## src/rtl/wall_map.sv

```systemverilog
// rtl/wall_map.sv - scrollable band of breakable brick tiles with hit handshake
// Optional horizontal scrolling is enabled by defining WALL_SCROLL_EN.
module wall_map #(
  parameter int TILE        = 20,
  parameter int ROW_Y       = 400,
  parameter int ROWS        = 2,
  parameter int H_RES       = 640,
  parameter int SCROLL_STEP = 4
) (
  input  logic                                    Clk,
  input  logic                                    Reset_n,
  input  logic                                    frame_clk,
  input  logic [9:0]                              DrawX,
  input  logic [9:0]                              DrawY,
  input  logic                                    hit_valid,
  input  logic [9:0]                              hit_x,
  input  logic [9:0]                              hit_y,
  output logic                                    hit_ready,
  output logic                                    hit_done,
  output logic                                    hit_result,
  output logic                                    wall,
  output logic                                    brick,
  output logic [$clog2(TILE*TILE)-1:0]            wall_pic_addr,
  output logic [$clog2(ROWS*(H_RES/TILE)+1)-1:0]  bricks_left
);

  localparam int COLS = H_RES / TILE;
  localparam int NB   = ROWS * COLS;
  localparam int AW   = $clog2(TILE * TILE);
  localparam int CW   = $clog2(NB + 1);
  localparam int IW   = (NB > 1) ? $clog2(NB) : 1;

  typedef struct packed {
    logic          in_band;
    logic [IW-1:0] idx;
    logic [AW-1:0] addr;
  } pt_t;

  typedef enum logic [1:0] {S_IDLE, S_CHECK, S_RESP} state_t;

  // Shared by the pixel path and the hit path so both resolve a point identically.
  function automatic pt_t map_pt(input logic [9:0] x, input logic [9:0] y, input logic [9:0] sc);
    logic [10:0] s;
    logic [9:0]  dy;
    int          col, row, xo, yo;
    pt_t         p;
    s = {1'b0, x} + {1'b0, sc};
    if (s >= 11'(H_RES)) s = s - 11'(H_RES);
    dy  = y - 10'(ROW_Y);
    col = int'(s) / TILE;
    xo  = int'(s) % TILE;
    row = int'(dy) / TILE;
    yo  = int'(dy) % TILE;
    p.in_band = ({1'b0, x} < 11'(H_RES)) && ({1'b0, y} >= 11'(ROW_Y)) &&
                ({1'b0, y} < 11'(ROW_Y + ROWS * TILE));
    p.idx  = p.in_band ? IW'(row * COLS + col) : '0;
    p.addr = p.in_band ? AW'(xo + yo * TILE) : '0;
    return p;
  endfunction

  logic [9:0] scroll;

`ifdef WALL_SCROLL_EN
  logic        frame_q;
  logic [10:0] scroll_sum;

  assign scroll_sum = {1'b0, scroll} + 11'(SCROLL_STEP);

  always_ff @(posedge Clk or negedge Reset_n) begin
    if (!Reset_n) begin
      frame_q <= 1'b0;
      scroll  <= '0;
    end else begin
      frame_q <= frame_clk;
      if (frame_clk && !frame_q)
        scroll <= (scroll_sum >= 11'(H_RES)) ? 10'(scroll_sum - 11'(H_RES)) : scroll_sum[9:0];
    end
  end
`else
  logic unused_frame;
  assign scroll       = '0;
  assign unused_frame = frame_clk;
`endif

  logic [NB-1:0] bmap;
  state_t        state;
  logic [9:0]    hx, hy, hs;
  logic          res;
  logic          ready_q;
  pt_t           hp, pp;

  assign hp = map_pt(hx, hy, hs);
  assign pp = map_pt(DrawX, DrawY, scroll);

  // ready_q resets high so the port is 1 as soon as reset releases.
  assign hit_ready = ready_q & Reset_n;

  always_ff @(posedge Clk or negedge Reset_n) begin
    if (!Reset_n) begin
      state       <= S_IDLE;
      bmap        <= '1;
      bricks_left <= CW'(NB);
      hx          <= '0;
      hy          <= '0;
      hs          <= '0;
      res         <= 1'b0;
      ready_q     <= 1'b1;
      hit_done    <= 1'b0;
      hit_result  <= 1'b0;
    end else begin
      case (state)
        S_IDLE: begin
          hit_done   <= 1'b0;
          hit_result <= 1'b0;
          ready_q    <= 1'b1;
          if (hit_valid && ready_q) begin
            hx      <= hit_x;
            hy      <= hit_y;
            hs      <= scroll;
            ready_q <= 1'b0;
            state   <= S_CHECK;
          end
        end
        S_CHECK: begin
          if (hp.in_band && bmap[hp.idx] && (bricks_left != '0)) begin
            bmap[hp.idx] <= 1'b0;
            bricks_left  <= bricks_left - CW'(1);
            res          <= 1'b1;
          end else begin
            res <= 1'b0;
          end
          state <= S_RESP;
        end
        S_RESP: begin
          hit_done   <= 1'b1;
          hit_result <= res;
          ready_q    <= 1'b1;
          state      <= S_IDLE;
        end
        default: state <= S_IDLE;
      endcase
    end
  end

  always_ff @(posedge Clk or negedge Reset_n) begin
    if (!Reset_n) begin
      wall          <= 1'b0;
      brick         <= 1'b0;
      wall_pic_addr <= '0;
    end else begin
      wall          <= pp.in_band;
      brick         <= pp.in_band & bmap[pp.idx];
      wall_pic_addr <= pp.addr;
    end
  end

endmodule

```

## config.mk

```make
export PLATFORM = asap7
export DESIGN_NAME = wall_map
export DESIGN_NICKNAME = d
export VERILOG_FILES = /design/src/rtl/wall_map.sv
export SDC_FILE = /design/constraint.sdc
export NUM_CORES = 1
export LEC_CHECK = 0
export ABC_AREA = 1
export BUFFER_PORTS_ARGS = -buffer_cell BUFx2_ASAP7_75t_R
export CAP_MARGIN = 20
export CORE_AREA = 1.2 1.2 16.1 16.3
export CORNER = WC
export CTS_BUF_LIST = BUFx8_ASAP7_75t_R BUFx16f_ASAP7_75t_R
export DETAILED_ROUTE_END_ITERATION = 8
export DIE_AREA = 0 0 17.3 17.5
export MAX_ROUTING_LAYER = M5
export PLACE_DENSITY = 0.87
export SLEW_MARGIN = 20
export SYNTH_ARGS = -nofsm -noshare
export SYNTH_HDL_FRONTEND = slang
export SYNTH_SLANG_ARGS = --single-unit
```

## constraint.sdc

```tcl
# times in ps, capacitances in fF
create_clock -name Clk -period 1200 [get_ports Clk]
set_clock_uncertainty 15 [all_clocks]
set_input_delay 120 -clock Clk [delete_from_list [all_inputs] [get_ports Clk]]
set_output_delay 120 -clock Clk [all_outputs]
set_load 0.5 [all_outputs]
```

==> out/qor.csv, run 1 <==
stage;metric;value;unit
sta;min Tclk post-route;1163;ps
synthesis;post-synthesis simple-gate area fraction;26.9;%
placed_design;dpl hpwl;1930;µm
sta;RSZ-0062 raised after global routing;true;
setup_path;R2R depth;24;
routing;drt wl/cell;1.81;µm
synthesis;Distinct cells, synth;35;
synthesis;Compound-Gate Fraction of Synth Area;30.1;%
cts;clock-pin slew on the worst setup and hold paths;33;ps
sta;setup slack after layout;37.2;ps
global_routing;global route overflow;0;
hold_path;worst hold path class;in2reg;
sta;setup violators final;0;
floorplanning;# rows;55;
synthesis;XOR/XNOR Fraction of Synth Area;4.90;%
run;Max-Cap Viols;0;
power;Pleak;1470;nW
floorplanning;Chip Width;17.3;µm
setup_path;CP Capture Type;flip-flop;
cts;CTS sink count;104;
setup_path;Startpoint Class;flip-flop;
sta;Final Max Slew Viols;0;
cts;Longest Clk Path Bufs;2;
cts;CTS Buf Count;9;
placed_design;pre-CTS WS;21.2;ps
power;pwr dens;4740;mW/mm²
routing;M3 wire len;1290;µm
synthesis;Netlist Area Pre-Place;134;µm²
synthesis;Synth Instances;1077;
final_layout;Nets;1286;
routing;M4 wire len;229;µm
routing;DRT Pass-1 Iters;4;
sta;Fmax;860;MHz
floorplanning;I/O Pins;65;
sta;period utilization;96.9;%
sta;final hold vios;0;
cts;CTS Root Cell;BUFx8;
setup_path;R2R Setup Slk;37;ps
cts;# H-tree levels;3;
setup_path;Worst Setup EP;bmap[26];
floorplanning;initial core utilization;60.9;%
routing;Vias;9431;
placed_design;I/O Buffers;59;
sta;Worst-Margin Slew;225;ps
synthesis;synthesized flop and latch total;104;
global_routing;largest net degree at the start of global routing;41;
routing;Routed Antenna Nets;0;
global_routing;total track usage;13.3;%
synthesis;post-synthesis adder-cell area fraction;0.304;%
setup_path;reg-to-reg endpoint;bmap[26];
final_layout;area grow syn2layout;9.41;%
final_layout;Ant. Diodes;0;
routing;Routed Wire Length;2450;µm
routing;Remaining DRCs;0;
setup_path;worst flop-to-flop path startpoint;hx[7];
routing;Vias/cell;6.96;
setup_path;CP Data Arrival Time;1221;ps
cts;CTS tree;done;
setup_path;CP max FO;28;
synthesis;Syn. warnings;1;
floorplanning;Die ar.;303;µm²
routing;DRT M2 WL;871;µm
cts;CTS Hold Bufs;0;
global_routing;first-pass GRT wire length;4130;µm
power;Power, Total;0.000696;W
hold_path;worst hold path startpoint;hit_y[4];
setup_path;Worst setup startpoint;hx[7];
sta;relative slew slack;29.8;%
setup_path;Worst EP required;1258;ps
synthesis;post-synthesis sequential area ratio;29.4;%
synthesis;main combinational cell family by area after synthesis;compound AO/OA/AOI/OAI gates;
power;peak supply drop;2.56;mV
synthesis;Mean Syn Cell Area;0.125;µm²
floorplanning;die extent in y;17.5;µm
cts;Clk Latency, worst-skew pair;82;ps
global_routing;number of global-route vias before repair;8883;
final_layout;layout cell share with drive strength beyond 1;18.1;%
placed_design;GPL Wtd Cong;0.678;
setup_path;critical path class;reg2reg;
run_status;status;finished, final reports clean;
routing;Starting DRT DRC Count;203;
floorplanning;Core Footprint;221;µm²
[report_power, final]
part | switching, W | internal [W] | total (W)
Sequential | 0.00000968 | 0.0000610 | 0.0000708
Combinational | 0.000372 | 0.000199 | 0.000573
Clock | 0.0000295 | 0.0000227 | 0.0000523
[worst min path at each step]
stage | endpoint | slack, ps | cells past startpoint
floorplan | bmap[0] | 62 | 0
global placement | bmap[21] | 66 | 1
detailed placement | bmap[21] | 66 | 1
CTS | hy[4] | 48 | 2
global route | hy[4] | 44 | 2
finish | hy[4] | 49 | 2
[per-layer routing]
metal	up-vias	share of wire (%)	track usage, %
M5	0	2.1	1.91
M1	3722	-	-
M2	5179	36	24.1
M6	0	0	-
M3	476	53	21.7
M4	54	9.4	1.77
M7	-	0	-
[metrics by stage]
step	cells	hold slack (ps)	util, %	cell area (µm²)	TNS, ps
5_1_grt	1355	44.0	66.6	147	-128
6_report	1355	48.7	66.6	147	0
3_5_place_dp	1336	66.5	65.4	144	0
4_1_cts	1352	47.8	66.5	147	0
2_1_floorplan	1180	62.2	-	139	0
3_3_place_gp	1336	65.8	65.4	144	0
[kinds of logic after synthesis]
logic type	after synthesis
AOI/OAI and AO/OA	360
xor gates and xnor gates	41
adders and majority gates	2
buffers and inverters	195
DFF	104
other	1
and+or+nand+nor	374
[layout by cell type, fill, tap and decap left out, drive strengths merged, types with 10 or more instances in the layout]
cell type,n
AOI21,185
INV,162
NOR2,136
NAND2,107
DFFASRHQN,104
TIEHI,104
BUF,97
OAI21,87
AO21,66
AND2,51
XOR2,36
NAND3,24
AND3,22
AND4,17
OA21,11
NOR3,10
[synth_stat cells, drive strengths merged]
cell type	instances	share of area, %
NAND2	107	7.1
AO21	66	4.3
OR3	4	0.26
XOR2	36	4.3
DFFASRHQN	104	29
XNOR2	5	0.60
AOI22	1	0.11
TIEHI	1	0.033
BUF	39	3.2
INV	156	5.2
AND3	22	1.4
OR2	2	0.13
OAI21	87	7.6
OAI22	1	0.11
OA21	11	0.84
AOI211	8	1.0
AOI21	185	16
AND4	17	1.3
NOR2	136	8.9
NOR3	10	1.3
AND5	1	0.087
FA	2	0.30
NAND3	24	3.0
AND2	51	3.4
AO22	1	0.098
[registers in the layout (all words and copies together), names as in the netlist]
name           count
bmap              64
wall_pic_addr      9
hx                 8
hy                 8
bricks_left        7
state              2
brick              1
hit_done           1
hit_result         1
ready_q            1
res                1
wall               1
[final cells by class]
type                    count  area, µm²
multi-input cells         777       83.6
fillers                  1150       73.6
flip-flops and latches    104       39.4
clock inverters             7      0.875
clock buffers               9       1.57
tie cells                 104       4.55
repair buffers             88       6.71
well taps                 110       3.21
inverters                 156       6.97
[critical path, stage by stage, from the launching register on]
cell and delay, ps:
DFFASRHQNx1 118, NAND2x1 42, NOR2x1 29, AO21x1 54, XOR2x2 60, AND2x2 38
OAI21x1 25, XOR2x2 62, NAND2x1 21, AO21x1 48, XOR2x2 47, OAI21x1 34
NAND2x1 36, NAND2x2 56, NAND2x2 32, AOI21x1 93, AOI21x1 39, OAI21x1 20
NOR2x1 28, NAND2x1 33, AOI21x1 29, NAND2x1 29, AND2x6 69, BUFx3 63
AOI21x1 20
[timing repair]
action / in CTS / in global routing
endpoints found under the setup margin: 0 / 47
resized for setup: 0 / 2
setup buffers: 0 / 3
Power figures use the tool's default switching activity.
==> run 2, diff against run 1 <==
GPL_TIMING_DRIVEN = 0   (was default)
RECOVER_POWER = 100   (was default)
==> out/qor.csv, run 2 (same netlist as run 1, synthesis figures left out) <==
stage;metric;value;unit;change
global_routing;first-pass GRT wire length;4400;µm;+6.4%
final_layout;layout cell share with drive strength beyond 1;20.4;%;+2.3 points
setup_path;worst path bufs/invs;5;;+4
final_layout;Most flops, register;bmap;;
setup_path;Startpoint Class;flip-flop;;
routing;M3 wire len;1420;µm;+10%
placed_design;dpl hpwl;2070;µm;+7.2%
power;peak supply drop;2.79;mV;+9.1%
sta;Final Max Slew Viols;90;;+90
global_routing;global route overflow;0;;unchanged
placed_design;GPL Wtd Cong;0.679;;+0.15%
setup_path;max incr delay on CP;111;ps;-7 ps
run_status;status;finished with violations;;
routing;drt wl/cell;1.93;µm;+7.2%
setup_path;CP max stage cell;DFFASRHQNx1;;
routing;Vias/cell;6.97;;+0.20%
run_status;failing checks;slew limit;;
setup_path;Worst EP required;1233;ps;-25 ps
setup_path;critical path class;reg2reg;;
setup_path;reg-to-reg endpoint;bmap[22];;
cts;CTS sink count;104;;unchanged
final_layout;Final Cell Area;151;µm²;+2.7%
setup_path;CP Capture Type;flip-flop;;
routing;M4 wire len;278;µm;+21%
final_layout;biggest regs;bmap x64, wall_pic_addr x9;;
cts;clock-pin slew on the worst setup and hold paths;31;ps;-2 ps
sta;final hold vios;0;;unchanged
global_routing;total track usage;14.4;%;+1.1 points
global_routing;number of global-route vias before repair;9117;;+2.6%
cts;CTS Buf Count;9;;unchanged
final_layout;most common cell after layout, fill and taps aside;AOI21x1;;
cts;Longest Clk Path Bufs;2;;unchanged
floorplanning;Chip Width;17.3;µm;unchanged
floorplanning;I/O Pins;65;;unchanged
sta;Fmax;867;MHz;+0.86%
routing;DRT Pass-1 Iters;4;;unchanged
sta;setup violators final;0;;unchanged
sta;WHS;44.3;ps;-4.36 ps
routing;Routed Antenna Nets;0;;unchanged
routing;Starting DRT DRC Count;206;;+1.5%
final_layout;Ant. Diodes;0;;unchanged
final_layout;area grow syn2layout;12.4;%;
placed_design;placed inst area;147;µm²;+1.9%
setup_path;CP Data Arrival Time;1186;ps;-35 ps
setup_path;Worst path most repeated cell;AOI21x1;;
floorplanning;# rows;55;;unchanged
global_routing;largest net degree at the start of global routing;47;;+15%
sta;period utilization;96.1;%;-0.82 points
cts;CTS tree;done;;
cts;CTS Root Cell;BUFx8;;
cts;# H-tree levels;3;;unchanged
final_layout;max reg flops;64;;unchanged
routing;Vias;9666;;+2.5%
hold_path;worst hold path class;in2async;;
sta;RSZ-0062 raised after global routing;false;;
floorplanning;Core Footprint;221;µm²;unchanged
sta;min Tclk post-route;1153;ps;-9.88 ps
cts;Clk Latency, worst-skew pair;82;ps;about the same
sta;Worst-Margin Slew;367;ps;+142 ps
floorplanning;Die ar.;303;µm²;unchanged
power;Pleak;1580;nW;+7.5%
floorplanning;die extent in y;17.5;µm;unchanged
final_layout;Nets;1317;;+2.4%
setup_path;Top delay family on crit path;compound AO/OA/AOI/OAI gates;;
floorplanning;initial core utilization;60.9;%;unchanged
run;Max-Cap Viols;0;;unchanged
sta;relative slew slack;-14.6;%;-44 points
power;pwr dens;4850;mW/mm²;+2.5%
setup_path;R2R Setup Slk;47;ps;+10 ps
routing;DRT M2 WL;926;µm;+6.3%
routing;Routed Wire Length;2680;µm;+9.6%
placed_design;I/O Buffers;55;;-6.8%
setup_path;worst flop-to-flop path startpoint;hx[8];;
setup_path;CP max FO;10;;-64%
setup_path;R2R depth;26;;+8.3%
final_layout;commonest non-fill, non-tap cells in the layout;AOI21x1 (185), INVx1 (147), NOR2x1 (134);;
routing;Remaining DRCs;0;;unchanged
[run 2: changes by cell type in the layout (fill, tap and decap cells not counted), moves of 2 or more]
cell,change
BUFx5,-2
BUFx12f,+4
BUFx2,+22
BUFx6f,+5
NAND3x2,+2
INVx4,-2
NAND3x1,-2
BUFx3,+3
[run 2: routing by layer]
layer	up-vias	global-route usage (%)	part of all wire (%)
M7	-	-	0
M6	0	-	0
M5	0	1.83	2.0
M4	60	2.51	10
M3	585	24.4	53
M2	5239	24.7	35
M1	3782	-	-
[run 2: stage by stage]
step / std cells / TNS, ps / setup WS, ps / util (%) / power [W]
6_report: 1386 / 0 / 47.1 / 68.4 / 0.000732
5_1_grt: 1386 / 0 / 1.21 / 68.4 / 0.000766
4_1_cts: 1367 / 0 / 2.69 / 68.1 / 0.000721
3_5_place_dp: 1347 / -1557 / -34.5 / 66.6 / 0.000643
3_3_place_gp: 1345 / -659 / -15.0 / 66.2 / 0.000632
2_1_floorplan: 1180 / 0 / 61.4 / - / 0.000573
[run 2: report_power, final]
part | switching, W | internal, W | total [W]
sequential | 0.00000923 | 0.0000610 | 0.0000704
clock | 0.0000299 | 0.0000248 | 0.0000548
combinational | 0.000392 | 0.000214 | 0.000607
[run 2: area by class of cell]
cell class | instances | area, µm²
fill | 1111 | 69.6
clock inverter | 6 | 1.04
sequential | 104 | 39.4
tap | 110 | 3.21
tie | 104 | 4.55
clock buffer | 10 | 1.75
inverter | 156 | 7.00
multi-input combinational | 777 | 83.9
timing repair buffer | 80 | 5.99
buffer | 39 | 4.02
[run 2: worst max-delay path by stage]
stage / start / to / slack, ps / depth (start not counted)
floorplan: DrawY[4] / wall_pic_addr[7] / 61 / 26
global placement: hx[7] / bmap[49] / -15 / 27
detailed placement: DrawY[6] / wall_pic_addr[7] / -34 / 26
CTS: hx[8] / bmap[51] / 3 / 27
global route: hy[4] / bmap[22] / 1 / 29
finish: hx[8] / bmap[22] / 47 / 26
[run 2: what timing repair did]
action                                  4_1_cts  5_1_grt
hold buffers                                  0        0
pin swaps                                     0        5
endpoints found under the setup margin       60       66
resized for setup                             1        5
setup buffers                                 4       19
==> run 3, diff against run 2 <==
SKIP_LAST_GASP = 1   (was default)
clock period = 1280 ps   (was 1200 ps; I/O delays follow)
==> out/qor.csv, run 3 (same netlist as run 1, synthesis figures left out) <==
stage;metric;value;unit;change
cts;CTS tree;done;;
run;Max-Cap Viols;0;;unchanged
final_layout;most common cell after layout, fill and taps aside;AOI21x1;;
cts;CTS Hold Bufs;0;;unchanged
cts;Clk Latency, worst-skew pair;83;ps;about the same
final_layout;layout cell share with drive strength beyond 1;18.4;%;-1.9 points
power;pwr dens;4450;mW/mm²;-8.3%
cts;CTS Root Cell;BUFx8;;
setup_path;reg-to-reg endpoint;bmap[41];;
cts;Longest Clk Path Bufs;2;;unchanged
cts;# H-tree levels;3;;unchanged
sta;Fmax;806;MHz;-7.0%
cts;CTS sink count;104;;unchanged
setup_path;R2R Setup Slk;40;ps;-7 ps
cts;CTS Buf Count;9;;unchanged
cts;postcts setup bufs;0;;-4
placed_design;dpl hpwl;2070;µm;unchanged
floorplanning;Die ar.;303;µm²;unchanged
sta;final hold vios;0;;unchanged
final_layout;Final Core Density;67.4;%;-1.0 points
hold_path;worst hold path class;in2async;;
placed_design;GPL Wtd Cong;0.679;;unchanged
routing;Routed Antenna Nets;0;;unchanged
global_routing;largest net degree at the start of global routing;47;;unchanged
final_layout;biggest regs;bmap x64, wall_pic_addr x9;;
placed_design;pre-CTS WS;37.5;ps;+72.0 ps
final_layout;Final Cell Area;149;µm²;-1.5%
global_routing;number of global-route vias before repair;9066;;-0.56%
floorplanning;Chip Width;17.3;µm;unchanged
power;Power, Total;0.000662;W;-9.6%
placed_design;I/O Buffers;55;;unchanged
final_layout;Nets;1294;;-1.7%
floorplanning;initial core utilization;60.9;%;unchanged
setup_path;worst flop-to-flop path startpoint;hx[7];;
sta;period utilization;96.9;%;+0.83 points
sta;setup slack after layout;39.7;ps;-7.42 ps
floorplanning;Core Footprint;221;µm²;unchanged
routing;Remaining DRCs;0;;unchanged
setup_path;R2R depth;27;;+3.8%
setup_path;CP Capture Type;flip-flop;;
final_layout;fill count;1129;;+1.6%
routing;drt wl/cell;1.95;µm;+0.70%
cts;Post-CTS Resized;0;;-1
global_routing;total track usage;14.3;%;-0.065 points
sta;RSZ-0062 raised after global routing;false;;
power;peak supply drop;3.01;mV;+7.6%
setup_path;critical path class;reg2reg;;
placed_design;placed inst area;147;µm²;unchanged
floorplanning;die extent in y;17.5;µm;unchanged
final_layout;Most flops, register;bmap;;
final_layout;max reg flops;64;;unchanged
cts;clock-pin slew on the worst setup and hold paths;32;ps;about the same
routing;DRT Pass-1 Iters;4;;unchanged
sta;relative slew slack;-13.7;%;+0.88 points
global_routing;global route overflow;0;;unchanged
run_status;status;finished with violations;;
power;Pleak;1540;nW;-2.6%
sta;Final Max Slew Viols;90;;unchanged
final_layout;Ant. Diodes;0;;unchanged
routing;Vias/cell;7.11;;+1.9%
floorplanning;I/O Pins;65;;unchanged
floorplanning;# rows;55;;unchanged
setup_path;CP max FO;10;;unchanged
routing;Vias;9687;;+0.22%
sta;min Tclk post-route;1240;ps;+87.4 ps
run_status;failing checks;slew limit;;
sta;setup violators final;0;;unchanged
setup_path;Startpoint Class;flip-flop;;
final_layout;commonest non-fill, non-tap cells in the layout;AOI21x1 (185), INVx1 (150), NOR2x1 (135);;
setup_path;Worst EP required;1314;ps;+81 ps
routing;Routed Wire Length;2660;µm;-0.97%
setup_path;CP Data Arrival Time;1274;ps;+88 ps
routing;Starting DRT DRC Count;198;;-3.9%
sta;Worst-Margin Slew;364;ps;-2.80 ps
sta;setup TNS;0;ps;unchanged
global_routing;first-pass GRT wire length;4380;µm;-0.41%
final_layout;area grow syn2layout;10.7;%;
## run 3: critical path, stage by stage (launching register included)
cell and delay (ps):
DFFASRHQNx1 126, NAND2x1 46, NOR2x1 30, AO21x1 39
BUFx3 40, XOR2x2 57, AND2x2 38, OAI21x1 26
XOR2x2 63, NAND2x1 22, AO21x1 49, XOR2x2 47
OAI21x1 34, NAND2x1 36, NAND2x2 60, INVx3 57
NAND2x2 61, AOI21x1 31, NAND2x1 22, INVx1 17
NOR2x1 21, AOI21x1 24, AOI21x1 24, AOI21x1 59
AND2x4 54, BUFx12f 33, BUFx6f 38, AOI21x1 20
## run 3: worst max-delay path by stage
stage / slack [ps] / cells past startpoint / end / startpoint
floorplan: 133 / 26 / wall_pic_addr[7] / DrawY[4]
finish: 40 / 27 / bmap[41] / hx[7]
global placement: 58 / 26 / wall_pic_addr[7] / DrawY[6]
global route: 3 / 27 / bmap[51] / hx[7]
CTS: 45 / 27 / bmap[51] / hx[7]
detailed placement: 38 / 26 / wall_pic_addr[7] / DrawY[6]
## run 3: power by group
part           switching (W)  internal [W]  total [W]
sequential        0.00000938     0.0000572  0.0000668
combinational       0.000361      0.000181   0.000543
clock              0.0000283     0.0000233  0.0000516
## run 3: routing by layer
layer	vias up	share of wire [%]	wire, µm	global-route usage, %
M1	3738	-	-	-
M2	5290	35	924	24.7
M3	609	53	1410	24.4
M4	50	10	271	2.44
M5	0	1.8	47	1.64
M6	0	0	0	-
M7	-	0	0	-
## run 3: layout make-up
cell class	count	area [µm²]	share of cell area, %
Inverter	156	6.94	4.67
Clock inverter	6	1.04	0.696
Tie cell	104	4.55	3.06
Buffer	39	3.99	2.69
Sequential cell	104	39.4	26.5
Timing Repair Buffer	57	4.16	2.80
Tap cell	110	3.21	2.16
Clock buffer	10	1.75	1.18
Multi-Input combinational cell	777	83.6	56.2
## run 3: metrics by stage
step                hold slack (ps)  std cells
finish                         51.5       1363
global route                   52.6       1363
CTS                            30.0       1363
detailed placement             67.5       1347
global placement               65.4       1345
floorplan                      62.9       1180
